[src/rtl/ps2_rx_fifo.sv]
// PS/2 device-to-host receiver: synchronises the raw lines, deframes 11-bit
// frames with start/odd-parity/stop checking, and buffers good bytes in a FIFO.
module ps2_rx_fifo #(
    parameter int DEPTH       = 8,
    parameter int TIMEOUT_CYC = 50000
) (
    input  logic                     clk,
    input  logic                     rst,
    input  logic                     ps2_clk,
    input  logic                     ps2_dat,
    input  logic                     stall,
    input  logic                     ovf_clr,
    output logic [7:0]               ps2_data,
    output logic                     ps2_recFlag,
    output logic [$clog2(DEPTH):0]   fifo_count,
    output logic                     overflow,
    output logic                     frame_err
);

    localparam int AW = $clog2(DEPTH);
    localparam int TW = $clog2(TIMEOUT_CYC) + 1;

    typedef enum logic [1:0] {IDLE, DATA, PARITY, STOP} state_t;

    state_t          state, state_nxt;
    logic            clk_s1, clk_s2, clk_s3;
    logic            dat_s1, dat_s2;
    logic            fe;
    logic [7:0]      shreg;
    logic [2:0]      bit_cnt;
    logic            par;
    logic [TW-1:0]   tmo_cnt;
    logic            tmo_hit;
    logic            shift_en, par_en, push_req, bad_frame;
    logic [7:0]      mem [DEPTH];
    logic [AW-1:0]   wr_ptr, rd_ptr;
    logic            full, empty, push, pop;

    // Idle-high lines: presetting the synchronisers to 1 avoids a false edge out of reset.
    always_ff @(posedge clk or negedge rst) begin
        if (!rst) begin
            clk_s1 <= 1'b1;
            clk_s2 <= 1'b1;
            clk_s3 <= 1'b1;
            dat_s1 <= 1'b1;
            dat_s2 <= 1'b1;
        end else begin
            clk_s1 <= ps2_clk;
            clk_s2 <= clk_s1;
            clk_s3 <= clk_s2;
            dat_s1 <= ps2_dat;
            dat_s2 <= dat_s1;
        end
    end

    assign fe      = clk_s3 & ~clk_s2;
    assign tmo_hit = (state != IDLE) && (tmo_cnt == TW'(TIMEOUT_CYC - 1));

    always_ff @(posedge clk or negedge rst) begin
        if (!rst) begin
            state <= IDLE;
        end else begin
            state <= state_nxt;
        end
    end

    // A falling edge always takes priority over an expiring timeout.
    always_comb begin
        state_nxt = state;
        shift_en  = 1'b0;
        par_en    = 1'b0;
        push_req  = 1'b0;
        bad_frame = 1'b0;
        if (fe) begin
            case (state)
                IDLE: begin
                    if (!dat_s2) state_nxt = DATA;
                end
                DATA: begin
                    shift_en = 1'b1;
                    if (bit_cnt == 3'd7) state_nxt = PARITY;
                end
                PARITY: begin
                    par_en    = 1'b1;
                    state_nxt = STOP;
                end
                STOP: begin
                    state_nxt = IDLE;
                    if (dat_s2 && (^{shreg, par})) push_req  = 1'b1;
                    else                           bad_frame = 1'b1;
                end
                default: state_nxt = IDLE;
            endcase
        end else if (tmo_hit) begin
            state_nxt = IDLE;
            bad_frame = 1'b1;
        end
    end

    always_ff @(posedge clk or negedge rst) begin
        if (!rst) begin
            shreg     <= 8'h00;
            bit_cnt   <= 3'd0;
            par       <= 1'b0;
            tmo_cnt   <= '0;
            frame_err <= 1'b0;
        end else begin
            if (fe && state == IDLE) begin
                bit_cnt <= 3'd0;
            end else if (shift_en) begin
                shreg   <= {dat_s2, shreg[7:1]};
                bit_cnt <= bit_cnt + 3'd1;
            end
            if (par_en) par <= dat_s2;
            if (state == IDLE || fe) tmo_cnt <= '0;
            else                     tmo_cnt <= tmo_cnt + 1'b1;
            frame_err <= bad_frame;
        end
    end

    // Fullness comes from the registered count, so a same-cycle pop never frees a slot for the push.
    assign full  = (fifo_count == (AW + 1)'(DEPTH));
    assign empty = (fifo_count == '0);
    assign push  = push_req && !full;
    assign pop   = !empty && !stall && !ps2_recFlag;

    always_ff @(posedge clk) begin
        if (push) mem[wr_ptr] <= shreg;
    end

    always_ff @(posedge clk or negedge rst) begin
        if (!rst) begin
            wr_ptr      <= '0;
            rd_ptr      <= '0;
            fifo_count  <= '0;
            ps2_data    <= 8'h00;
            ps2_recFlag <= 1'b0;
            overflow    <= 1'b0;
        end else begin
            if (push) wr_ptr <= wr_ptr + 1'b1;
            if (pop)  rd_ptr <= rd_ptr + 1'b1;
            case ({push, pop})
                2'b10:   fifo_count <= fifo_count + 1'b1;
                2'b01:   fifo_count <= fifo_count - 1'b1;
                default: fifo_count <= fifo_count;
            endcase
            if (pop) ps2_data <= mem[rd_ptr];
            ps2_recFlag <= pop;
            if (push_req && full) overflow <= 1'b1;
            else if (ovf_clr)     overflow <= 1'b0;
        end
    end

endmodule

[config.mk]
export PLATFORM = ihp-sg13g2
export DESIGN_NAME = ps2_rx_fifo
export DESIGN_NICKNAME = d
export VERILOG_FILES = /design/src/rtl/ps2_rx_fifo.sv
export SDC_FILE = /design/constraint.sdc
export NUM_CORES = 1
export LEC_CHECK = 0
export ABC_AREA = 1
export BUFFER_PORTS_ARGS = -buffer_cell sg13g2_buf_1
export CORE_MARGIN = 20
export CORE_UTILIZATION = 65
export DETAILED_ROUTE_END_ITERATION = 8
export PLACE_DENSITY_LB_ADDON = 0.2
export SKIP_LAST_GASP = 1
export SYNTH_ARGS = -nofsm -noshare
export SYNTH_HDL_FRONTEND = slang
export SYNTH_SLANG_ARGS = --single-unit
[constraint.sdc]
create_clock -name clk -period 2.52 [get_ports clk]
set_clock_uncertainty 0.1 [all_clocks]
set_input_delay 0.378 -clock clk [delete_from_list [all_inputs] [get_ports clk]]
set_output_delay 0.378 -clock clk [all_outputs]
set_load 0.1 [all_outputs]
## Yosys cells after proc, flatten, opt, wreduce, memory -nomap -nowiden

Memory sizes are Yosys's and may differ from the RTL's. A register that Yosys moved wholly into a read port is not among the register bits.
Cells that the tools add are included.

| operators by class | value |
|---|---|
| add/sub/neg operators | 6 |
| equality and inequality tests | 10 |
| mux-type cells | 24 |
| bitwise operators | 3 |
| reduce and logical (&&, ||, !) cells | 23 |

Operator list:

| kind | count |
|---|---|
| adder 17 x 1 -> 17 bit (second input constant) | 1 |
| == test 17 x 16 -> 1 bit (second input constant) | 1 |
| 2-to-1 mux 17 bit | 1 |
| 2-to-1 mux 1 bit | 15 |
| nonzero test 2 bit | 5 |
| adder 3 x 1 -> 3 bit (second input constant) | 3 |
| XOR reduction 9 bit | 1 |
| 2-to-1 mux 2 bit | 4 |
| one-hot mux 2 bit (4 select lines) | 1 |
| one-hot mux 4 bit (2 select lines) | 1 |
| logical AND 1 bit | 7 |
| == test 2 bit (second input constant) | 3 |
| 2-to-1 mux 3 bit | 2 |
| != test 3 bit (second input constant) | 2 |
| logical NOT 1 bit | 5 |
| adder 4 x 1 -> 4 bit (second input constant) | 1 |
| == test 2 x 1 -> 1 bit (second input constant) | 2 |
| == test 4 bit (second input constant) | 1 |
| logical NOT 4 bit | 1 |
| subtractor 4 x 1 -> 4 bit (second input constant) | 1 |
| == test 3 bit (second input constant) | 1 |
| AND reduction 3 bit | 1 |
| logical NOT 2 bit | 1 |
| NOT 1 bit | 2 |
| 3 further kinds | 3 |

| storage, ports and cells | value |
|---|---|
| flip-flop bits (word level) | 49 |
| bits in writable memories | 64 |
| input bits | 6 |
| output and inout port bits | 15 |
| memories | 1 |

Memory list:

| name | words | width | read ports | clocked after memory_dff | write ports | RTL line | source |
|---|---|---|---|---|---|---|---|
| mem | 8 | 8 | 1 | 1 | 1 | 35 | `logic [7:0] mem [DEPTH];` |

## Logic depth before layout (Yosys ltp)

Gate-level depths: netlist of run 1.

| depth | value |
|---|---|
| word-level depth | 8 |
| gate-level depth with buffers | 17 |
| gate-level depth less buffers | 16 |

## Worst setup path after synthesis of run 1

Ideal clock, no wire load.

| path | value |
|---|---|
| kind | register to register |
| start | register fifo_count[0] |
| end | memory mem[6][6] |
| setup time | 0.120 ns |
| arrival | 1.476 ns |
| setup slack | 0.823 ns |
| cell stages (with the launch flop) | 11 |
| buffers on the path | 2 |
| period minus slack after synthesis | 1.697 ns |
| cell sequence | dfrbpq_1 -> inv_1 -> nand3b_1 -> nor2_1 -> inv_1 -> nand4_1 -> buf_4 -> nor4_2 -> buf_8 -> nor2_1 -> a21oi_2 |

| between the ends | value |
|---|---|
| cells in the longest elaborated chain, start to end | 5 |

RTL lines:

| element | RTL line | source |
|---|---|---|
| from (decl) | 15 | `output logic [$clog2(DEPTH):0] fifo_count,` |
| from (signal assigned) | 143 | `2'b10: fifo_count <= fifo_count + 1'b1;` |
| from (signal assigned) | 144 | `2'b01: fifo_count <= fifo_count - 1'b1;` |
| from (signal assigned) | 145 | `default: fifo_count <= fifo_count;` |
| == test 4 bit | 122 | `assign full = (fifo_count == (AW + 1)'(DEPTH));` |
| logical NOT 1 bit | 124 | `assign push = push_req && !full;` |
| logical AND 1 bit | 124 |  |
| 2-to-1 mux 1 bit | 128 | `if (push) mem[wr_ptr] <= shreg;` |
| 2-to-1 mux 1 bit (not written as such) | 128 |  |
| to (decl) | 35 |  |

No other way between the ends.

## Final worst setup path of run 1

| path | value |
|---|---|
| start | register shreg[7] |
| end | memory mem[7][7] |

| between the ends | value |
|---|---|
| cells in the longest elaborated chain, start to end | 8 |

RTL lines:

| element | RTL line | source |
|---|---|---|
| from (decl) | 29 | `logic [7:0] shreg;` |
| from (signal assigned) | 111 | `shreg <= {dat_s2, shreg[7:1]};` |
| XOR reduction 9 bit | 89 | `if (dat_s2 && (^{shreg, par})) push_req = 1'b1;` |
| logical AND 1 bit | 89 |  |
| 2-to-1 mux 1 bit | 89 |  |
| 2-to-1 mux 1 bit | 75 | `case (state)` |
| 2-to-1 mux 1 bit | 74 | `if (fe) begin` |
| logical AND 1 bit | 124 |  |
| 2-to-1 mux 1 bit | 128 |  |
| 2-to-1 mux 1 bit (not written as such) | 128 |  |

Parallel ways exist; a longest one is shown, timed or not.

==> results of run 1 <==
==> metal layers <==
layer   vias to the layer above  wire (µm)
Metal5                        -         13
Metal4                        4        827
Metal3                      137       7650
Metal2                     2015       9140
Metal1                     2344          -
==> power by group through the flow <==
stage / combinational, mW / clock [mW] / sequential (mW)
floorplan: 0.587 / 0 / 3.24
global placement: 1.12 / 0 / 2.97
detailed placement: 1.16 / 0 / 2.97
CTS: 1.17 / 1.53 / 2.95
global route: 1.29 / 1.63 / 2.96
finish: 1.18 / 1.52 / 2.95
==> flip-flops by register name (all words and copies together) (netlist names), 2 cells and up <==
register and cells:
bit_cnt 3, fifo_count 4, wr_ptr 3, tmo_cnt 17
shreg 8, ps2_data 8, rd_ptr 3, mem 64
state 2
==> metrics by stage <==
step,cells,util [%]
2_1_floorplan,673,-
3_3_place_gp,715,71.9
3_5_place_dp,715,71.9
4_1_cts,773,78.0
5_1_grt,773,78.0
6_report,773,78.0
==> cell type report <==
cell class,count,share of cell area (%)
Tie cell,64,3.96
Timing Repair Buffer,67,4.30
Multi-Input combinational cell,400,30.5
Sequential cell,121,50.5
Inverter,65,3.08
Clock inverter,7,0.325
Clock buffer,49,7.30
==> how the worst max path moves through the flow <==
stage                        startpoint        end  slack (ns)  cells after the start
after global routing           shreg[7]  mem[2][6]        0.42                     13
after global placement         shreg[7]  mem[2][7]        0.70                     13
after detailed placement       shreg[7]  mem[2][6]        0.65                     13
after floorplan           fifo_count[0]  mem[6][6]        0.82                     10
final                          shreg[7]  mem[7][7]        0.62                     14
after CTS                      shreg[7]  mem[2][6]        0.60                     13
==> tightest hold or removal path, stage by stage <==
cell	delay [ns]
buf_1	0.05
nand2b_1	0.07
o21ai_1	0.04
==> cells by family after synthesis <==
group	count (synthesis)	share of synthesized area, %
AND/OR/NAND/NOR	268	22.3
flip-flops	121	58.5
AO/OA/AOI/OAI	118	11.0
buffers and inverters	88	6.12
XOR/XNOR	13	1.86
multiplexers	1	0.179
other	1	0.0716
==> placed cells by master, fill, tap and decap left out, types with 3 or more instances in the layout <==
cell,Yosys,layout
dfrbpq_1,121,121
nand2_1,105,105
o21ai_1,87,87
inv_1,63,70
buf_1,12,65
tiehi,1,64
nor2_1,46,46
nand3_1,39,39
buf_4,8,33
nand2b_1,26,26
a21oi_1,20,20
nor3_1,17,17
buf_8,2,16
nand2_2,15,15
xnor2_1,12,12
a22oi_1,5,5
nor2b_2,4,4
nand4_1,4,4
a221oi_1,4,4
nor2b_1,3,3
nand3b_1,3,3
==> synth_stat cells (all sizes together) <==
master,n
nand3,39
nand2,120
dfrbpq,121
xnor2,12
nor4,3
nor2,47
tiehi,1
inv,65
xor2,1
mux2,1
nand3b,3
o21ai,87
a221oi,4
nor2b,7
nand4,4
a21oi,22
nor3,19
nand2b,26
buf,23
a22oi,5
==> impl_summary.txt, run 1 <==
----------------------------------------------------
[Pwr]
  Total power draw ... 5.66 mW
  Maximum ir drop on the vdd rail ... 6110 µV
  Gate power share ... 20.9%
  Sw Ratio ... 27.8%
  Switching component of the power ... 1.57 mW
  Reported leakage power ... 277 nW
  Cell-internal power ... 4.08 mW
  Share of total power in the clock network ... 26.9%
  Sequential group share of total power ... 52.2%
  Power per unit of standard cell area ... 482 nW/µm²

[Synth]
  Largest cells by area after synthesis ... dfrbpq_1 (58%), o21ai_1 (7.8%), nand2_1 (7.5%)
  Cell area after technology mapping ... 10100 µm²
  Post-Synthesis Mean Instance Area ... 16.6 µm²
  Fraction of synthesized cell area taken by the top area cell type ... 58.5%
  Flip-flop and latch count after synthesis ... 121
  Synth warn ... 1
  Post-synthesis cell type count ... 31
  Cell taking the most area after synthesis ... dfrbpq_1
  Gate count after technology mapping ... 610
  Fraction of the yosys area taken by sequential cells ... 58.5%

[Routing]
  Average detailed-routed wire length per instance ... 22.8 µm
  Total length of routed wires ... 17600 µm
  Routed Antenna Nets ... 0
  TritonRoute pass-1 iters ... 4
  Vias per Instance ... 5.82
  Post-route DRC violation count ... 0
  Number of vias after detailed routing ... 4500
  Drt initial violations ... 215

[Timing]
  Setup repair after global routing missed its margin ... false
  Least-Margin Pin Slew ... 0.427 ns
  Highest clock rate ... 0.528 GHz
  Final number of max-transition violations ... 0
  Minimum period implied by the final worst setup slack ... 1.90 ns
  Number of endpoints with negative hold slack in the final report ... 0
  Fraction of the cycle the final worst path needs ... 75.2%
  Worst Hold Margin ... 0.0495 ns
  Final setup violation count ... 0
  Remaining max-slew budget at the tightest pin ... 83.0%
  Post-Route Setup TNS ... 0 ns
  Number of max-fanout violations in the final report ... 1
  Final worst-path setup slack ... 0.624 ns

[Final layout]
  Layout cell share with drive strength beyond 1 ... 9.96%
  Filler Cell Count ... 605
  Antenna cells ... 0
  Reg area ... 5930 µm²
  Final instance area ... 11700 µm²
  Area added between synthesis and finish ... 15.8%
  Multi-input combinational cell area ... 3580 µm²
  Net total in the final layout ... 774

[Flow run]
  # Max-Cap Violations ... 0

[Hold path]
  Hold/Removal Path Class ... input pin to flop
  Worst hold stages ... 3
  Startpoint of the worst hold path ... ovf_clr
  Hold Crit Endpoint ... overflow

[Critical path]
  Sequence of cells on the critical path ... inv_4, nand2_2, nand2_1, nand2_2, nand3_1, nand2_1, nand2_2, nand2_2, nand4_1, nor2_2, nand3_1, buf_1, buf_1, o21ai_1
  Largest delay contributor family on the critical path ... simple AND/OR/NAND/NOR gates
  Slowest cell on the critical path ... dfrbpq_1
  Crit Reg-Reg Startpoint ... shreg[7]
  Critical path endpoint category ... flop
  Path type of the worst setup path ... flop to flop
  Worst reg2reg path depth ... 14
  Worst path buffer plus inverter count ... 3
  Reg-to-reg endpoint ... mem[7][7]
  Highest fanout seen on the critical path ... 8
  Max incr delay on CP ... 0.25 ns
  Data arrival time of the worst path ... 2.09 ns
  Nature of the critical path startpoint ... flop
  Worst EP required ... 2.72 ns
  Worst setup slack for register-to-register paths ... 0.62 ns
  Cell mode on critical path ... nand2_2

[Floorplan]
  Die width ... 165 µm
  I/O Pins ... 21
  Std-Cell Rows ... 32
  Effective utilization at floorplan ... 67.4%
  Number of well-tap cells placed ... 0
  Height of the chip ... 165 µm
  Die Area ... 27200 µm²
  Area of the placeable core ... 15000 µm²

[GRT]
  Metal3 GRT Util ... 14.1%
  GRT Overall Usage ... 9.18%
  Total congestion overflow after global routing ... 0
  Most used routing layer in global routing ... Metal2
  Initial antenna violation count ... 0
  Routing usage on Metal2 ... 23.3%
  Global-route wire length before repair ... 28600 µm
  Metal4 capacity usage during global routing ... 0.423%
  Maximum number of pins on one net before global-route repair ... 17
  Number of global-route vias before repair ... 4631

[Clocking]
  Quantity of gates resized following cts ... 0
  Number of buffers added for setup after CTS ... 0
  H-tree levels ... 5
  TritonCTS clock tree ... built
  Num Clock Sinks ... 121
  Post-CTS Hold Buffers ... 2
  Clock Root Buffer ... buf_4
  Clock Latency Late Sink ... 0.42 ns
  CTS buffer count ... 49
  CTS clock-pin slew for the worst setup and hold paths ... 0.04 ns
  Clock tree buffer depth ... 3

[Placement]
  Routability-driven placement congestion ratio ... 0.465
  Post-Place Cell Area ... 10800 µm²
  DP Worst Slack ... 0.648 ns
  Detailed placer's ending HPWL ... 12600 µm
  IO buf count ... 20

[Run status]
  Result of the run ... complete, but fails checks
  Failing checks ... fanout limit

----------------------------------------------------
No activity file was read; power rests on OpenSTA's default activity.
==> run 2: changes to the inputs <==
- CORE_UTILIZATION: 65 -> 60
- clock period: 2.52 -> 1.95 ns (I/O delays scaled with it)
==> impl_summary.txt, run 2 (synthesis results as in run 1) <==
----------------------------------------------------
[Critical path]
  Critical path endpoint category ... flop
  Worst setup slack for register-to-register paths ... 0.13 ns (-0.50 ns)
  Highest fanout seen on the critical path ... 8 (unchanged)
  Worst EP required ... 2.14 ns (-0.58 ns)
  Data arrival time of the worst path ... 2.01 ns (-0.08 ns)
  Nature of the critical path startpoint ... flop
  Worst reg2reg path depth ... 14 (unchanged)
  Path type of the worst setup path ... flop to flop

[Timing]
  Minimum period implied by the final worst setup slack ... 1.82 ns (-0.0717 ns)
  Final number of max-transition violations ... 0 (unchanged)
  Number of max-fanout violations in the final report ... 1 (unchanged)
  Highest clock rate ... 0.548 GHz (+3.9%)
  Fraction of the cycle the final worst path needs ... 93.5% (+18 points)
  Setup repair after global routing missed its margin ... true
  Final setup violation count ... 0 (unchanged)
  Number of endpoints with negative hold slack in the final report ... 0 (unchanged)
  Least-Margin Pin Slew ... 0.427 ns (-0.000472 ns)
  Remaining max-slew budget at the tightest pin ... 83.0% (about the same)
  Post-Route Setup TNS ... 0 ns (unchanged)

[Floorplan]
  Number of well-tap cells placed ... 0 (unchanged)
  Area of the placeable core ... 16200 µm² (+7.5%)
  I/O Pins ... 21 (unchanged)
  Effective utilization at floorplan ... 62.7% (-4.7 points)
  Die Area ... 28900 µm² (+6.3%)
  Height of the chip ... 170 µm (+3.1%)
  Std-Cell Rows ... 33 (+3.1%)
  Die width ... 170 µm (+3.1%)

[Final layout]
  Reg area ... 5930 µm² (unchanged)
  Largest registers ... mem (64), tmo_cnt (17)
  Filler Cell Count ... 753 (+24%)
  Number of flip-flops in the largest register ... 64 (unchanged)
  Net total in the final layout ... 787 (+1.7%)
  Layout cell share with drive strength beyond 1 ... 10.6% (+0.60 points)
  Post-layout util ... 73.4% (-4.6 points)
  Area added between synthesis and finish ... 17.1%
  Register with the highest flop count ... mem
  Top library cells by usage in the layout, fill and taps aside ... dfrbpq_1 (121), nand2_1 (105), o21ai_1 (87)
  Commonest non-fill, non-tap cell in the layout ... dfrbpq_1
  Antenna cells ... 0 (unchanged)
  Multi-input combinational cell area ... 3580 µm² (+0.10%)

[Clocking]
  Clock tree buffer depth ... 3 (unchanged)
  TritonCTS clock tree ... built
  Clock Root Buffer ... buf_4
  CTS buffer count ... 49 (unchanged)
  H-tree levels ... 5 (unchanged)
  CTS clock-pin slew for the worst setup and hold paths ... 0.04 ns (about the same)
  Num Clock Sinks ... 121 (unchanged)
  Clock Latency Late Sink ... 0.43 ns (about the same)

[Pwr]
  Sequential group share of total power ... 52.2% (about the same)
  Reported leakage power ... 324 nW (+17%)
  Switching component of the power ... 2.00 mW (+27%)
  Power per unit of standard cell area ... 614 nW/µm² (+27%)
  Share of total power in the clock network ... 27.0% (about the same)
  Maximum ir drop on the vdd rail ... 6560 µV (+7.4%)
  Gate power share ... 20.8% (about the same)
  Cell-internal power ... 5.29 mW (+30%)
  Sw Ratio ... 27.5% (-0.35 points)

[Run status]
  Failing checks ... fanout limit
  Result of the run ... complete, but fails checks

[GRT]
  Initial antenna violation count ... 0 (unchanged)
  Total congestion overflow after global routing ... 0 (unchanged)
  Global-route wire length before repair ... 29100 µm (+1.7%)
  Number of global-route vias before repair ... 4681 (+1.1%)
  GRT Overall Usage ... 8.61% (-0.57 points)
  Maximum number of pins on one net before global-route repair ... 17 (unchanged)

[Placement]
  Routability-driven placement congestion ratio ... 0.473 (+1.9%)
  IO buf count ... 20 (unchanged)
  Detailed placer's ending HPWL ... 12700 µm (+1.0%)

[Routing]
  Vias per Instance ... 5.83 (+0.14%)
  Total length of routed wires ... 17600 µm (about the same)
  TritonRoute pass-1 iters ... 4 (unchanged)
  Drt initial violations ... 214 (-0.47%)
  Post-route DRC violation count ... 0 (unchanged)
  Average detailed-routed wire length per instance ... 22.4 µm (-1.7%)
  Number of vias after detailed routing ... 4582 (+1.8%)
  Routed Antenna Nets ... 0 (unchanged)

[Flow run]
  # Max-Cap Violations ... 0 (unchanged)

[Hold path]
  Worst hold stages ... 0 (-3)
  Hold/Removal Path Class ... flop to flop

----------------------------------------------------
[run 2: cell types whose count changed in the layout (fill, tap and decap cells not counted), sizes merged]
cell,previous run,this run
dlygate4sd3,2,5
buf,114,124
[run 2: layout make-up]
type	instances	area share, %
clock inverter	7	0.321
multi-input combinational	400	30.2
clock buffer	49	7.21
sequential	121	49.9
inverter	65	3.04
timing repair buffer	80	5.40
tie	64	3.91
[run 2: critical path, stage by stage (launching register included)]
cell and delay [ns]:
dfrbpq_1 0.25, inv_4 0.08, nand2_2 0.05, nand3_1 0.09, nand2_1 0.07, nand2_2 0.05, nand2_1 0.05, nand2_2 0.05
nand2_2 0.04, nand4_1 0.16, buf_2 0.16, nor4_2 0.22, buf_4 0.19, nand2_1 0.07, o21ai_1 0.06
[run 2: power groups by stage]
stage	logic [mW]	registers, mW	clock network [mW]
after floorplan	0.759	4.19	0
after global placement	1.46	3.83	0
after detailed placement	1.50	3.84	0
after CTS	1.51	3.80	1.98
after global routing	1.67	3.82	2.10
final	1.52	3.80	1.97
[run 2: per-layer routing]
metal	track usage [%]	vias to the layer above	part of all wire [%]	wire, µm
Metal5	0	-	0	0
Metal4	0.175	0	2.4	415
Metal3	13.2	69	43	7620
Metal2	22.2	2142	54	9580
Metal1	-	2371	-	-
[run 2: per-stage QoR]
| step | setup WS (ns) | hold slack [ns] | cell area (µm²) | power (mW) | std cells |
|---|---|---|---|---|---|
| 2_1_floorplan | 0.253 | 0.0836 | 10600 | 4.95 | 673 |
| 4_1_cts | 0.0427 | 0.0138 | 11800 | 7.30 | 779 |
| 3_5_place_dp | 0.0671 | 0.0845 | 10800 | 5.34 | 719 |
| 5_1_grt | -0.0233 | 0.104 | 11900 | 7.59 | 786 |
| 6_report | 0.126 | 0.0942 | 11900 | 7.29 | 786 |
| 3_3_place_gp | 0.138 | 0.0860 | 10800 | 5.28 | 719 |
[run 2: path summary, 6_finish.rpt]
path,start,endpoint
worst min register to register,clk_s1,clk_s2
max in group asynchronous,rst,ps2_data[3]
worst max-delay path,shreg[7],mem[3][7]
min in group asynchronous,rst,tmo_cnt[6]
worst max register to register,shreg[7],mem[3][7]
worst min-delay path,clk_s1,clk_s2
[run 2: timing repair]
action	CTS	global route
resized for setup	0	5
setup buffers	0	6
endpoints found under the setup margin	0	18
hold endpoints to repair	4	1
hold buffers	4	1
==> run 3: changes to the inputs <==
- CORE_UTILIZATION: 60 -> 65
- clock period: 1.95 -> 2.3 ns (I/O delays scaled with it)
==> impl_summary.txt, run 3 (synthesis results as in run 1) <==
----------------------------------------------------
[Run status]
  Result of the run ... complete, but fails checks
  Failing checks ... fanout limit

[Clocking]
  Quantity of gates resized following cts ... 0 (unchanged)
  CTS clock-pin slew for the worst setup and hold paths ... 0.04 ns (about the same)
  CTS buffer count ... 49 (unchanged)
  Clock Root Buffer ... buf_4
  H-tree levels ... 5 (unchanged)
  TritonCTS clock tree ... built
  Clock Latency Late Sink ... 0.43 ns (about the same)
  Clock tree buffer depth ... 3 (unchanged)
  Num Clock Sinks ... 121 (unchanged)

[GRT]
  Number of global-route vias before repair ... 4567 (-2.4%)
  GRT Overall Usage ... 9.18% (+0.57 points)
  Maximum number of pins on one net before global-route repair ... 17 (unchanged)
  Global-route wire length before repair ... 28500 µm (-2.1%)
  Initial antenna violation count ... 0 (unchanged)
  Total congestion overflow after global routing ... 0 (unchanged)

[Timing]
  Final setup violation count ... 0 (unchanged)
  Fraction of the cycle the final worst path needs ... 85.3% (-8.2 points)
  Final number of max-transition violations ... 0 (unchanged)
  Worst Hold Margin ... 0.0508 ns (-0.0434 ns)
  Least-Margin Pin Slew ... 0.422 ns (-0.00446 ns)
  Post-Route Setup TNS ... 0 ns (unchanged)
  Remaining max-slew budget at the tightest pin ... 83.2% (+0.18 points)
  Number of endpoints with negative hold slack in the final report ... 0 (unchanged)
  Highest clock rate ... 0.510 GHz (-7.0%)
  Setup repair after global routing missed its margin ... false
  Number of max-fanout violations in the final report ... 1 (unchanged)
  Final worst-path setup slack ... 0.338 ns (+0.212 ns)
  Minimum period implied by the final worst setup slack ... 1.96 ns (+0.138 ns)

[Routing]
  Total length of routed wires ... 17500 µm (-0.42%)
  Post-route DRC violation count ... 0 (unchanged)
  Average detailed-routed wire length per instance ... 22.6 µm (+0.99%)
  Routed Antenna Nets ... 0 (unchanged)
  Detailed-routed wire length on Metal3 ... 7500 µm (-1.6%)
  TritonRoute pass-1 iters ... 4 (unchanged)
  Number of vias after detailed routing ... 4581 (-0.022%)
  Total Metal4 wirelength after detailed routing ... 749 µm (+80%)
  Vias per Instance ... 5.91 (+1.4%)
  Drt initial violations ... 289 (+35%)
  Routed length on Metal2 ... 9290 µm (-3.0%)

[Critical path]
  Worst EP required ... 2.49 ns (+0.35 ns)
  Data arrival time of the worst path ... 2.15 ns (+0.14 ns)
  Path type of the worst setup path ... flop to flop
  Critical path endpoint category ... flop
  Highest fanout seen on the critical path ... 8 (unchanged)
  Nature of the critical path startpoint ... flop

[Pwr]
  Total power draw ... 6.19 mW (-15%)
  Share of total power in the clock network ... 26.8% (-0.2 points)
  Sw Ratio ... 27.7% (+0.18 points)
  Reported leakage power ... 273 nW (-16%)
  Gate power share ... 20.9% (about the same)
  Maximum ir drop on the vdd rail ... 11300 µV (+73%)
  Cell-internal power ... 4.47 mW (-15%)
  Switching component of the power ... 1.71 mW (-15%)
  Power per unit of standard cell area ... 527 nW/µm² (-14%)
  Sequential group share of total power ... 52.3% (about the same)

[Final layout]
  Top library cells by usage in the layout, fill and taps aside ... dfrbpq_1 (121), nand2_1 (105), o21ai_1 (87)
  Net total in the final layout ... 776 (-1.4%)
  Post-layout util ... 78.1% (+4.7 points)
  Filler Cell Count ... 618 (-18%)
  Area added between synthesis and finish ... 15.9%
  Finished Layout Cells ... 775 (-1.4%)
  Number of flip-flops in the largest register ... 64 (unchanged)
  Layout cell share with drive strength beyond 1 ... 9.94% (-0.62 points)
  Antenna cells ... 0 (unchanged)
  Final instance area ... 11700 µm² (-1.1%)
  Register with the highest flop count ... mem
  Largest registers ... mem (64), tmo_cnt (17)
  Commonest non-fill, non-tap cell in the layout ... dfrbpq_1

[Placement]
  DP Worst Slack ... 0.389 ns (+0.322 ns)
  Routability-driven placement congestion ratio ... 0.467 (-1.3%)
  IO buf count ... 20 (unchanged)
  Post-Place Cells ... 717 (-0.28%)
  Detailed placer's ending HPWL ... 12800 µm (+1.0%)
  Post-Place Cell Area ... 10800 µm² (-0.17%)

[Flow run]
  # Max-Cap Violations ... 0 (unchanged)

[Floorplan]
  Area of the placeable core ... 15000 µm² (-7.0%)
  Std-Cell Rows ... 32 (-3.0%)
  Die Area ... 27200 µm² (-5.9%)
  Die width ... 165 µm (-3.0%)
  Effective utilization at floorplan ... 67.4% (+4.7 points)
  Height of the chip ... 165 µm (-3.0%)
  Number of well-tap cells placed ... 0 (unchanged)
  I/O Pins ... 21 (unchanged)

[Hold path]
  Hold/Removal Path Class ... input pin to flop

----------------------------------------------------
[run 3: cell count changes in the layout (fill, tap and decap cells not counted), sizes merged]
cell,previous run,this run
buf,124,116
dlygate4sd3,5,2
[run 3: layout make-up]
class / instances / area [µm²] / share of cell area [%]
timing repair buffer: 69 / 519 / 4.42
inverter: 65 / 361 / 3.07
sequential: 121 / 5930 / 50.5
tie: 64 / 464 / 3.95
multi-input combinational: 400 / 3580 / 30.5
clock inverter: 7 / 38.1 / 0.324
clock buffer: 49 / 856 / 7.29
[run 3: what timing repair did]
action                    CTS  global route
setup buffers               0             0
hold endpoints to repair    2             0
hold buffers                2             0
[run 3: path summary, 6_finish.rpt]
check / slack (ns) / startpoint / cells past startpoint / to
min in group asynchronous: 0.09 / rst / 1 / tmo_cnt[14]
worst max-delay path: 0.34 / shreg[7] / 13 / mem[2][4]
worst max register to register: 0.34 / shreg[7] / 13 / mem[2][4]
max in group asynchronous: 1.49 / rst / 3 / shreg[1]
worst min-delay path: 0.05 / ovf_clr / 3 / overflow
worst min register to register: 0.10 / dat_s1 / 0 / dat_s2
[run 3: worst max-delay path: stages (launching register included)]
cell and delay [ns]:
dfrbpq_1 0.24, inv_4 0.08, nand2_2 0.05, nand2_1 0.07, nand2_2 0.04, nand3_1 0.09, nand2_1 0.07, nand2_2 0.05
nand2_2 0.04, nand3_1 0.10, nor2b_1 0.19, nand4_1 0.35, buf_1 0.23, o21ai_1 0.13
[run 3: per-layer routing]
layer / GRT usage, % / share of wire (%) / vias to the layer above
Metal1: - / - / 2342
Metal4: 0.119 / 4.3 / 0
Metal3: 14.2 / 43 / 167
Metal5: 0 / 0 / -
Metal2: 23.4 / 53 / 2072
[run 3: power by group through the flow]
| stage | sequential [mW] | combinational, mW | clock [mW] |
|---|---|---|---|
| finish | 3.24 | 1.29 | 1.66 |
| floorplan | 3.55 | 0.644 | 0 |
| CTS | 3.24 | 1.28 | 1.66 |
| global route | 3.26 | 1.40 | 1.77 |
| global placement | 3.26 | 1.24 | 0 |
| detailed placement | 3.27 | 1.26 | 0 |
